$ cat src/rtl/mem_ctrl_pkg.sv
// Shared types and constants for the LW/SW memory-access sequencer.
package mem_ctrl_pkg;
    localparam int DW   = 16;
    localparam int RW   = 4;
    localparam int OFFW = 4;

    localparam logic MODE_LW = 1'b0;
    localparam logic MODE_SW = 1'b1;

    typedef enum logic [1:0] {
        IDLE = 2'd0,
        ADDR = 2'd1,
        MEM  = 2'd2,
        FIN  = 2'd3
    } state_t;
endpackage

$ cat src/rtl/mem_addr_gen.sv
// Halfword-aligned byte address from a base register and a signed word offset.
module mem_addr_gen
    import mem_ctrl_pkg::*;
#(
    parameter int AW = mem_ctrl_pkg::DW
) (
    input  logic [AW-1:0]   base,
    input  logic [OFFW-1:0] offset,
    output logic [AW-1:0]   addr
);
    localparam logic [AW-1:0] ALIGN_MASK = {{(AW-1){1'b1}}, 1'b0};

    logic [AW-1:0] off_ext;

    assign off_ext = {{(AW-OFFW){offset[OFFW-1]}}, offset};
    // Sum wraps modulo 2^AW; no overflow indication is wanted.
    assign addr    = (base & ALIGN_MASK) + (off_ext << 1);
endmodule

$ cat src/rtl/mem_access_ctrl.sv
// Multi-cycle LW/SW sequencer: register read, address formation, req/ack memory
// handshake with timeout abort, and register-file writeback for loads.
//
//  state | meaning
//  IDLE  | waiting for start; op fields captured on start
//  ADDR  | base/target registers read, address and store data registered
//  MEM   | mem_req held until ack or timeout
//  FIN   | one-cycle done (and err on timeout); load writeback strobe
module mem_access_ctrl #(
    parameter int DW      = mem_ctrl_pkg::DW,
    parameter int RW      = mem_ctrl_pkg::RW,
    parameter int TIMEOUT = 64
) (
    input  logic          clk,
    input  logic          rst,
    input  logic          start,
    input  logic          mode,
    input  logic [RW-1:0] base_reg,
    input  logic [RW-1:0] target_reg,
    input  logic [3:0]    offset,
    output logic          busy,
    output logic          done,
    output logic          err,
    output logic [RW-1:0] rf_raddr1,
    output logic [RW-1:0] rf_raddr2,
    input  logic [DW-1:0] rf_rdata1,
    input  logic [DW-1:0] rf_rdata2,
    output logic          rf_we,
    output logic [RW-1:0] rf_waddr,
    output logic [DW-1:0] rf_wdata,
    output logic          mem_req,
    output logic          mem_we,
    output logic [DW-1:0] mem_addr,
    output logic [DW-1:0] mem_wdata,
    input  logic [DW-1:0] mem_rdata,
    input  logic          mem_ack
);
    import mem_ctrl_pkg::*;

    localparam int CW = (TIMEOUT < 2) ? 1 : $clog2(TIMEOUT + 1);
    localparam logic [CW-1:0] TC = CW'(TIMEOUT - 1);

    state_t        state, state_nxt;
    logic          mode_q;
    logic [RW-1:0] base_q, target_q;
    logic [3:0]    offset_q;
    logic [DW-1:0] addr_q, wdata_q, rdata_q;
    logic          err_q;
    logic [CW-1:0] cnt_q;
    logic [DW-1:0] addr_calc;
    logic          timeout_hit;

    mem_addr_gen #(.AW(DW)) u_addr_gen (
        .base   (rf_rdata1),
        .offset (offset_q),
        .addr   (addr_calc)
    );

    // Fires on the MEM cycle whose un-acked count would reach TIMEOUT.
    assign timeout_hit = (TIMEOUT != 0) && !mem_ack && (cnt_q == TC);

    always_ff @(posedge clk) begin
        if (rst) state <= IDLE;
        else     state <= state_nxt;
    end

    always_comb begin
        state_nxt = state;
        busy      = 1'b0;
        done      = 1'b0;
        err       = 1'b0;
        rf_we     = 1'b0;
        mem_req   = 1'b0;
        mem_we    = 1'b0;
        case (state)
            IDLE: if (start) state_nxt = ADDR;
            ADDR: begin
                busy      = 1'b1;
                state_nxt = MEM;
            end
            MEM: begin
                busy    = 1'b1;
                mem_req = 1'b1;
                mem_we  = mode_q;
                if (mem_ack || timeout_hit) state_nxt = FIN;
            end
            FIN: begin
                busy      = 1'b1;
                done      = 1'b1;
                err       = err_q;
                rf_we     = (mode_q == MODE_LW) && !err_q && (target_q != '0);
                state_nxt = IDLE;
            end
            default: state_nxt = IDLE;
        endcase
    end

    always_ff @(posedge clk) begin
        if (rst) begin
            mode_q   <= 1'b0;
            base_q   <= '0;
            target_q <= '0;
            offset_q <= '0;
            addr_q   <= '0;
            wdata_q  <= '0;
            rdata_q  <= '0;
            err_q    <= 1'b0;
            cnt_q    <= '0;
        end else begin
            case (state)
                IDLE: if (start) begin
                    mode_q   <= mode;
                    base_q   <= base_reg;
                    target_q <= target_reg;
                    offset_q <= offset;
                end
                ADDR: begin
                    addr_q  <= addr_calc;
                    wdata_q <= rf_rdata2;
                    cnt_q   <= '0;
                    err_q   <= 1'b0;
                end
                MEM: begin
                    if (mem_ack) begin
                        if (mode_q == MODE_LW) rdata_q <= mem_rdata;
                    end else begin
                        cnt_q <= cnt_q + CW'(1);
                        if (timeout_hit) err_q <= 1'b1;
                    end
                end
                default: ;
            endcase
        end
    end

    assign rf_raddr1 = base_q;
    assign rf_raddr2 = target_q;
    assign rf_waddr  = target_q;
    assign rf_wdata  = rdata_q;
    assign mem_addr  = addr_q;
    assign mem_wdata = wdata_q;
endmodule

$ cat config.mk
export PLATFORM = asap7
export DESIGN_NAME = mem_access_ctrl
export DESIGN_NICKNAME = d
export VERILOG_FILES = /design/src/rtl/mem_ctrl_pkg.sv /design/src/rtl/mem_addr_gen.sv /design/src/rtl/mem_access_ctrl.sv
export SDC_FILE = /design/constraint.sdc
export NUM_CORES = 1
export LEC_CHECK = 0
export CAP_MARGIN = 5
export CORE_ASPECT_RATIO = 0.7
export CORE_MARGIN = 0.5
export CORE_UTILIZATION = 47
export CORNER = TC
export CTS_CLUSTER_SIZE = 30
export DETAILED_ROUTE_END_ITERATION = 8
export DONT_BUFFER_PORTS = 1
export PLACE_DENSITY = 0.71
export SLEW_MARGIN = 20
export SYNTH_ARGS = -nofsm -noshare
export SYNTH_HDL_FRONTEND = slang
export SYNTH_SLANG_ARGS = --single-unit
$ cat constraint.sdc
# times in ps, capacitances in fF
create_clock -name clk -period 803 [get_ports clk]
set_clock_uncertainty 20 [all_clocks]
set_input_delay 120.45 -clock clk [delete_from_list [all_inputs] [get_ports clk]]
set_output_delay 120.45 -clock clk [all_outputs]
set_load 5 [all_outputs]
# == After elaboration in Yosys (flattened, before gate mapping) ==
# Index checks and enable logic that the tools add are counted.
# op_classes
n_addsub,2
eq_ne,8
muxes,14
bitwise,1
n_reduce_logical,15
# op_table
op,n
adder 16 bit,1
case mux 7 bit (2 select lines),1
2-to-1 mux 1 bit,8
!= test 2 bit (second input constant),4
case mux 2 bit (4 select lines),1
adder 7 x 1 -> 7 bit (second input constant),1
equality test 7 x 6 -> 1 bit (second input constant),1
2-to-1 mux 7 bit,1
AND reduction 2 bit,3
AND reduction 3 bit,2
equality test 2 bit (second input constant),2
2-to-1 mux 2 bit,2
nonzero test 4 bit,1
logical AND 1 bit,3
OR reduction 3 bit,1
equality test 2 x 1 -> 1 bit (second input constant),1
logical NOT 1 bit,2
logical NOT 2 bit,1
case mux 1 bit (2 select lines),1
nonzero test 2 bit,1
logical OR 1 bit,1
NOT 1 bit,1
# totals
regBits,71
in_bits,65
out_inout_bits,66
word_cells,50

# == Depth between registers and ports, before layout ==
# Gate-level depths: netlist (run 1).
# depth
ltp_word,5
depth_mapped,9
mapped_depth_nobuf,9

# == Modules after synthesis ==
# From an unflattened synthesis (run 1), not the netlist that was laid out.
# hier_totals
cells_unflattened,445
area_unflattened_um2,54.471
# by_module_without_submodules
mod,instances,cells_per_inst,area_each_um2,seq_area_each_um2
mem_access_ctrl,1,339,43.011,20.704
mem_addr_gen,1,106,11.460,0.000

# == Least setup slack after synthesis (run 1) ==
# Ideal clock, no wire load.
# synth_path
kind,input-to-reg
startpoint,input port rf_rdata1[1]
endpoint,"register addr_q[15], in the netlist mem_addr[15]"
setup_ps,6.4
arrival_ps,330.5
t_required_ps,776.6
path_slack_ps,446.1
cell_stages,8
n_path_buf,0
path_cell_list,AND2x2 -> FAx1 -> INVx1 -> MAJx2 -> AO21x1 -> AND4x1 -> OR3x1 -> AO32x1
# synth_between
elab_chain_len,1
# synth_lines
item,line,rtl
start: declaration,mem_access_ctrl.sv:26,"input logic [DW-1:0] rf_rdata1,"
adder 16 bit,mem_addr_gen.sv:17,assign addr = (base & ALIGN_MASK) + (off_ext << 1);
end signal: assignment,mem_access_ctrl.sv:118,addr_q <= addr_calc;
end: declaration,mem_access_ctrl.sv:47,"logic [DW-1:0] addr_q, wdata_q, rdata_q;"
# No other way between the ends.
# A chain may end at the register's enable or synchronous reset.

# == Worst setup path in the final report (run 1) ==
# layout_path
startpoint,register state[0]
endpoint,output port rf_we
# layout_between
elab_chain_len,2
# layout_lines
item,line,rtl
start: declaration,mem_access_ctrl.sv:43,"state_t state, state_nxt;"
start signal: assignment,mem_access_ctrl.sv:64,else state <= state_nxt;
equality test 2 bit,mem_access_ctrl.sv:75,case (state)
2-to-1 mux 1 bit,mem_access_ctrl.sv:75,
end: declaration,mem_access_ctrl.sv:28,"output logic rf_we,"
# No other way between the ends.

==> flow_summary.toml, run 1 <==
[route]
viasPerCell = 7.58
drc = 0
postRouteAntennaNets = 0
vias = 3805
first_iter_violations = 102
routed_wl_um = 1060
drt-wirelength-per-cell_um = 2.11
drt-pass1-iter-count = 2

[timing]
finalMaxSlewViolations = 0
finalHoldViolations = 0
max_freq_mhz = 2120
fin_crit_sh = 0.588
final.setup.tns_ps = 0
period_needed_ps = 472
slew_headroom = 0.375
worst_slew_pin_slew_ps = 200
setup_viol_count_final = 0
rsz0062_at_grt = "false"
finalWorstSetupSlack_ps = 331

[clock_network]
tritoncts.num_buffers = 9
cts_tree = "done"
cts_max_level = 3
clockRootBuffer = "BUFx4"
cts_hold_buf = 0
cts_sinks = 70
cts_setup_buffers = 0
cts_resized = 0
clk_pin_slew_worst_paths_ps = 24
clockBufferDepth = 2
clock_latency_ps = 63

[die]
rows = 33
io_pins = 131
die_w_um = 14.0
start_util = 0.480
coreArea_um2 = 115
die_h_um = 10.1
dieArea_um2 = 140

[status]
outcome = "completed"

[synth]
ys_types = 36
synthTopCellsByArea = "DFFHQNx1, OA211x2, NAND2x1, INVx1, OR3x1"
syn-instance-count = 456
synth_most_common_cell = "INVx1"
syn-num-nets = 522
synth_top_area_frac = 0.370
ys_top_cells_by_count = "INVx1, DFFHQNx1, OA211x2"
ys_async_sr_fraction = 0
yosysTopAreaCell = "DFFHQNx1"
yosys_warnings = 1
synth-seq-area-share = 0.370
ys_dominant_reg_cell = "DFFHQNx1"
syn_area_per_cell_um2 = 0.121
syn-cell-area_um2 = 55.2
synth_seq_cells = 70

[worst_setup_path]
crit_chain = "NOR2x1, AND4x1"
max_stage_delay_ps = 137
critPathSlowestCell = "DFFHQNx1"
crit_type = "reg2out"
critPathLaunchType = "flop"
cp_num_buf_inv = 0
required_ps = 663
crit_family = "flip-flops"
crit_path_end_kind = "output pin"
worst-path-max-fanout = 23
crit_arrival_ps = 332
reg2reg_setup_slack_ps = 367

[pwr]
power.internal_w = 0.000183
power_w = 0.000266
seqPwrFrac = 0.455
irDropWorstVdd_v = 0.00105
p_comb_frac = 0.243
p_switching_w = 0.0000829
p_leak_nw = 48.0
swShare = 0.312
p_per_area_nw_per_um2 = 4700
clkPwrFrac = 0.302

[cells_and_area]
drive_gt1_frac = 0.291
fin_nets = 498
area_growth_syn_to_layout_pct = 2.32
antenna_cells = 0

[job]
maxCapViolCount = 0

[global_routing]
grt-ovfl-total = 0
grt_pass1_vias = 3470
grt_start_max_net_pins = 44
grt_pass1_wl_um = 1680
grt_usage = 0.0950

[place]
place_congestion = 0.541
dpl_worst_slack_ps = 375
io_buffers = 0
hpwl_um = 786

[hold_path]
worstHoldPathType = "in2reg"
[cell usage in the layout, fill, tap and decap left out, types with 5 or more instances in the layout]
master / instances
XNOR2x2: 13
NAND2x1: 40
AO32x1: 6
AND2x2: 10
OA21x2: 16
AND3x1: 15
NOR2x1: 13
OR2x2: 6
AND4x1: 10
AO21x1: 18
BUFx4: 9
DFFHQNx1: 70
INVx1: 78
XOR2x2: 5
OA211x2: 51
OR4x1: 7
OR3x1: 30
[cells by family after synthesis]
logic type      Yosys count  share of synthesized area
flops                    70                      0.370
fa+ha+maj                 2                    0.00608
simple gates            140                      0.236
compound gates          104                      0.210
xor+xnor                 19                     0.0555
other cells               1                   0.000792
buf+inv                 120                      0.121
[worst paths after layout]
kind,start,endpoint,depth (start not counted)
hold reg to reg,mem_addr[7],mem_addr[7],1
setup / recovery,state[0],rf_we,2
hold / removal,rst,err_q,1
setup reg to reg,state[1],rf_wdata[5],8
[cell type report]
cell class | instances | area, µm²
fill | 594 | 58.5
multi-input combinational | 265 | 28.1
tie | 1 | 0.0437
inverter | 81 | 3.63
clock inverter | 3 | 0.277
clock buffer | 12 | 1.68
sequential | 70 | 20.4
tap | 66 | 1.92
timing repair buffer | 4 | 0.467
[routing by layer]
metal  GRT usage  routed length, µm
M2         0.222                404
M3         0.165                451
M4        0.0492                145
M5        0.0321                 58
M6             0                  0
M7             0                  0
[metrics by stage]
stage	area [µm²]	cells	hold WS, ps	util
2_1_floorplan	55.2	456	30.4	-
3_3_place_gp	54.2	485	33.6	0.472
3_5_place_dp	54.5	487	34.2	0.474
4_1_cts	56.5	502	26.4	0.491
5_1_grt	56.5	502	23.5	0.491
6_report	56.5	502	29.6	0.491
[power by group through the flow]
stage / logic [W] / clock network (W) / registers [W]
finish: 0.0000645 / 0.0000803 / 0.000121
global route: 0.0000675 / 0.0000848 / 0.000121
CTS: 0.0000648 / 0.0000816 / 0.000121
detailed placement: 0.0000646 / 0 / 0.000125
global placement: 0.0000639 / 0 / 0.000125
floorplan: 0.0000658 / 0 / 0.000123
[registers in the layout, indices dropped and copies added (netlist names)]
name,cells
mem_wdata,16
rf_wdata,16
mem_addr,15
cnt_q,7
offset_q,4
rf_raddr1,4
rf_raddr2,4
state,2
err_q,1
mode_q,1
Note: power is estimated with default switching activity, not from simulation.
==> run 2, diff against run 1 <==
==> constraint.sdc (replaced) <==
# times in ps, capacitances in fF
create_clock -name clk -period 470 [get_ports clk]
set_clock_uncertainty 20 [all_clocks]
set_input_delay 70.5 -clock clk [delete_from_list [all_inputs] [get_ports clk]]
set_output_delay 70.5 -clock clk [all_outputs]
set_load 5 [all_outputs]
==> run 2 against run 1 <==
- critical endpoint is now rf_wdata[4]
- non-clock buffer count up 31
- worst hold slack worse by 27 ps
- total power up 82%
==> flow_summary.toml, run 2 (synthesis results as in run 1) <==
[status]
outcome = "completed"

[cells_and_area]
finalInstanceArea_um2 = 59.3
mostFrequentLayoutCell = "INVx1"
multi_input_area_um2 = 28.1
ff_latch_area_um2 = 20.4
area_growth_syn_to_layout_pct = 7.42
antenna_cells = 0
fill_cells = 587
most-common-layout-cells = "INVx1, DFFHQNx1, OA211x2"
fin_nets = 529
drive_gt1_frac = 0.340

[place]
io_buffers = 0
placed_cell_area_um2 = 54.4
hpwl_um = 768
place_congestion = 0.542

[pwr]
p_per_area_nw_per_um2 = 8160
irDropWorstVdd_v = 0.00241
p_leak_nw = 50.5

[die]
io_pins = 131
rows = 33
die_w_um = 14.0
dieArea_um2 = 140
die_h_um = 10.1
coreArea_um2 = 115
start_util = 0.480

[hold_path]
worstHoldPathType = "in2reg"
min_from = "rst"

[route]
vias = 3898
postRouteAntennaNets = 0
wl_m2_um = 414
routed_wl_um = 1070
route.m4.wl_um = 125
first_iter_violations = 97
drc = 0
viasPerCell = 7.30
drt-pass1-iter-count = 4
m3_wirelength_um = 469
drt-wirelength-per-cell_um = 2.01
top_layer_used = "M5"

[worst_setup_path]
max_stage_delay_ps = 106
worst-path-max-fanout = 32
reg2reg_setup_slack_ps = 75
crit_arrival_ps = 433
cp_num_buf_inv = 3
crit_end = "rf_wdata[4]"
crit_type = "reg2reg"
required_ps = 509
crit_family = "buffers and inverters"
regToRegStartpoint = "state[1]"
crit_chain = "INVx2, NAND2x1, INVx2, NAND3x1, BUFx3, NAND2x1, OA211x2"
rr_worst_depth = 7
r2r_end = "rf_wdata[4]"
critPathLaunch = "state[1]"
critPathSlowestCell = "DFFHQNx1"
crit_path_end_kind = "flop"
cp.depth = 7
critPathLaunchType = "flop"

[timing]
final.setup.tns_ps = 0
finalHoldViolations = 0
fin_crit_sh = 0.840
period_needed_ps = 395
worst_slew_pin_slew_ps = 125
fin_hold_ws_ps = 2.46
finalMaxSlewViolations = 0
setup_viol_count_final = 0
max_freq_mhz = 2530
rsz0062_at_grt = "false"
slew_headroom = 0.611

[global_routing]
grt_pass1_wl_um = 1660
grt_start_max_net_pins = 54
grt-ovfl-total = 0
grt_pass1_vias = 3578
grt_usage = 0.0933

[clock_network]
clock_latency_ps = 63
cts_setup_buffers = 0
clk_pin_slew_worst_paths_ps = 26
cts_resized = 0
tritoncts.num_buffers = 9
cts_tree = "done"
clockRootBuffer = "BUFx4"
cts_max_level = 3
clockBufferDepth = 2
cts_sinks = 70
cts_hold_buf = 29

[job]
maxCapViolCount = 0
## run 2: changes by cell type in the layout (fill, tap and decap cells not counted), sizes merged
cell	change
BUF	+32
CKINVDC	+1
INV	-1
## run 2: area by class of cell
class	instances	area share
repair buffers	35	0.0440
inverters	81	0.0612
well taps	66	0.0325
flip-flops and latches	70	0.344
tie cells	1	0.000738
multi-input cells	265	0.473
clock inverters	3	0.00861
clock buffers	13	0.0357
## run 2: metal layers
metal / vias up / track usage
M5: 0 / 0.0346
M7: - / 0
M4: 86 / 0.0429
M1: 1525 / -
M3: 271 / 0.167
M6: 0 / 0
M2: 2016 / 0.215
## run 2: worst register-to-register path, delay by kind of cell, from the launching register on
family	cells	stage delay (ps)
buffers and inverters	3	141
flip-flops	1	106
AND/OR/NAND/NOR	3	85
AO/OA/AOI/OAI	1	39
## run 2: through the flow
| step | power (W) | utilization | std cells | setup WS, ps |
|---|---|---|---|---|
| after detailed placement | 0.000324 | 0.473 | 487 | 81.7 |
| after floorplan | 0.000323 | - | 456 | 160 |
| final | 0.000484 | 0.516 | 534 | 75.3 |
| after global placement | 0.000323 | 0.473 | 487 | 86.2 |
| after CTS | 0.000486 | 0.514 | 532 | 77.7 |
| after global routing | 0.000497 | 0.516 | 534 | 61.2 |
## run 2: how the worst min path moves through the flow
| stage | to | slack (ps) | cells past startpoint |
|---|---|---|---|
| CTS | rf_raddr1[3] | 0.06 | 1 |
| finish | mem_addr[11] | 2 | 2 |
| detailed placement | mem_addr[7] | 35 | 1 |
| global placement | mem_addr[7] | 34 | 1 |
| global route | mem_addr[11] | 2 | 2 |
| floorplan | mem_addr[7] | 30 | 1 |
## run 2: power breakdown
part           internal (W)  switching (W)  total (W)
sequential         0.000196     0.00000993   0.000206
combinational     0.0000473      0.0000679   0.000115
clock             0.0000932      0.0000696   0.000163
==> run 3, diff against run 2 <==
==> constraint.sdc (replaced) <==
# times in ps, capacitances in fF
create_clock -name clk -period 370 [get_ports clk]
set_clock_uncertainty 20 [all_clocks]
set_input_delay 55.5 -clock clk [delete_from_list [all_inputs] [get_ports clk]]
set_output_delay 55.5 -clock clk [all_outputs]
set_load 5 [all_outputs]
==> run 3 against run 2 <==
- critical endpoint is now rf_we
- routed wire length is 3.8% higher
- largest power group unchanged
- worst hold slack better by 0.60 ps
- global-route usage is 0.28 points higher
- final area is 3.6% higher
- critical path depth is 4 lower
- combinational power is 36% higher
- sequential share of layout area is 1.2 points lower
==> flow_summary.toml, run 3 (synthesis results as in run 1) <==
[timing]
finalMaxSlewViolations = 0
worst_slew_pin_slew_ps = 122
final.setup.tns_ps = 0
finalHoldViolations = 0
rsz0062_at_grt = "false"
max_freq_mhz = 2860
period_needed_ps = 349
setup_viol_count_final = 0
slew_headroom = 0.619
fin_crit_sh = 0.944

[worst_setup_path]
critPathLaunchType = "flop"
critPathSlowestCell = "DFFHQNx1"
r2r_end = "rf_wdata[14]"
regToRegStartpoint = "state[1]"
cp_num_buf_inv = 1
rr_worst_depth = 8
reg2reg_setup_slack_ps = 41
crit_family = "flip-flops"
worst-path-max-fanout = 18
crit_path_end_kind = "output pin"
required_ps = 295
crit_type = "reg2out"
crit_arrival_ps = 274
max_stage_delay_ps = 83
crit_chain = "BUFx3, NOR2x1, AND4x1"

[route]
drt-pass1-iter-count = 4
postRouteAntennaNets = 0
drt-wirelength-per-cell_um = 1.95
m3_wirelength_um = 513
viasPerCell = 7.13
wl_m2_um = 415
routed_wl_um = 1120
drc = 0
first_iter_violations = 130
route.m4.wl_um = 127
vias = 4070

[job]
maxCapViolCount = 0

[cells_and_area]
multi_input_area_um2 = 28.1
drive_gt1_frac = 0.388
ff_latch_area_um2 = 20.4
area_growth_syn_to_layout_pct = 11.3
fin_nets = 566
antenna_cells = 0
fill_cells = 577
finalNonFillerCells = 571
most-common-layout-cells = "INVx1, DFFHQNx1, BUFx2"
mostFrequentLayoutCell = "INVx1"

[clock_network]
clockRootBuffer = "BUFx4"
cts_tree = "done"
cts_resized = 0
clock_latency_ps = 64
cts_sinks = 70
cts_max_level = 3
tritoncts.num_buffers = 9
clk_pin_slew_worst_paths_ps = 25
clockBufferDepth = 2

[global_routing]
grt-ovfl-total = 0
grt_pass1_vias = 3729
grt_usage = 0.0961
grt_start_max_net_pins = 55
grt_pass1_wl_um = 1720

[place]
io_buffers = 0
dp.cells = 491
hpwl_um = 771
place_congestion = 0.547

[die]
start_util = 0.480
rows = 33
coreArea_um2 = 115
die_h_um = 10.1
die_w_um = 14.0
dieArea_um2 = 140
io_pins = 131

[hold_path]
hold_depth = 2
min_from = "rf_rdata1[13]"
worstHoldPathType = "in2reg"
holdPathEnd = "mem_addr[13]"

[pwr]
p_leak_nw = 52.9
irDropWorstVdd_v = 0.00274
p_per_area_nw_per_um2 = 9660

[status]
outcome = "completed"
run 3: changes by cell type in the layout (fill, tap and decap cells not counted):
cell	delta
BUFx2	+34
BUFx3	+4
BUFx24	-1
CKINVDCx5p33	-1
INVx3	+1
run 3: metal layers:
layer,vias to the layer above,track usage
M7,-,0
M6,2,0
M5,2,0.0401
M4,99,0.0429
M3,286,0.174
M2,2080,0.216
M1,1601,-
run 3: per-stage QoR:
step | total power, W | util | hold slack (ps) | worst slack [ps] | instance area, µm²
after floorplan | 0.000410 | - | 30.4 | 60.1 | 55.2
after global placement | 0.000411 | 0.476 | 32.3 | 48.6 | 54.8
after detailed placement | 0.000412 | 0.476 | 33.8 | 47.0 | 54.8
after CTS | 0.000591 | 0.518 | 0.0344 | 18.7 | 59.5
after global routing | 0.000610 | 0.534 | 0.925 | 9.12 | 61.4
final | 0.000593 | 0.534 | 3.07 | 20.7 | 61.4
run 3: cell type report:
cell class / instances / share of cell area
Multi-Input combinational cell: 265 / 0.457
Clock buffer: 13 / 0.0285
Tap cell: 66 / 0.0313
Timing Repair Buffer: 72 / 0.0873
Tie cell: 1 / 0.000712
Sequential cell: 70 / 0.332
Inverter: 81 / 0.0591
Clock inverter: 3 / 0.00427
run 3: worst register-to-register path, stage delays in order, from the launching register on:
cell and delay, ps:
DFFHQNx1 60, INVx2 32, NAND2x1 31, INVx2 27, NAND3x1 25, BUFx3 55, NAND2x1 17, OA211x2 39
BUFx2 21
run 3: worst max path at each step:
| stage | slack (ps) | to | depth (start not counted) | startpoint |
|---|---|---|---|---|
| final | 21 | rf_we | 3 | state[0] |
| after global routing | 9 | rf_we | 3 | state[0] |
| after global placement | 49 | mem_addr[15] | 9 | offset_q[0] |
| after detailed placement | 47 | mem_addr[15] | 9 | offset_q[0] |
| after CTS | 19 | rf_we | 3 | state[0] |
| after floorplan | 60 | mem_addr[15] | 9 | offset_q[0] |
run 3: power by group:
group | internal, W | switching [W]
Combinational | 0.0000657 | 0.0000901
Clock | 0.0000933 | 0.0000846
Sequential | 0.000249 | 0.0000107
run 3: repair_timing:
| action | 4_1_cts | 5_1_grt |
|---|---|---|
| hold buffers | 38 | 26 |
| endpoints found under the hold margin | 38 | 26 |
| setup buffers | 0 | 0 |
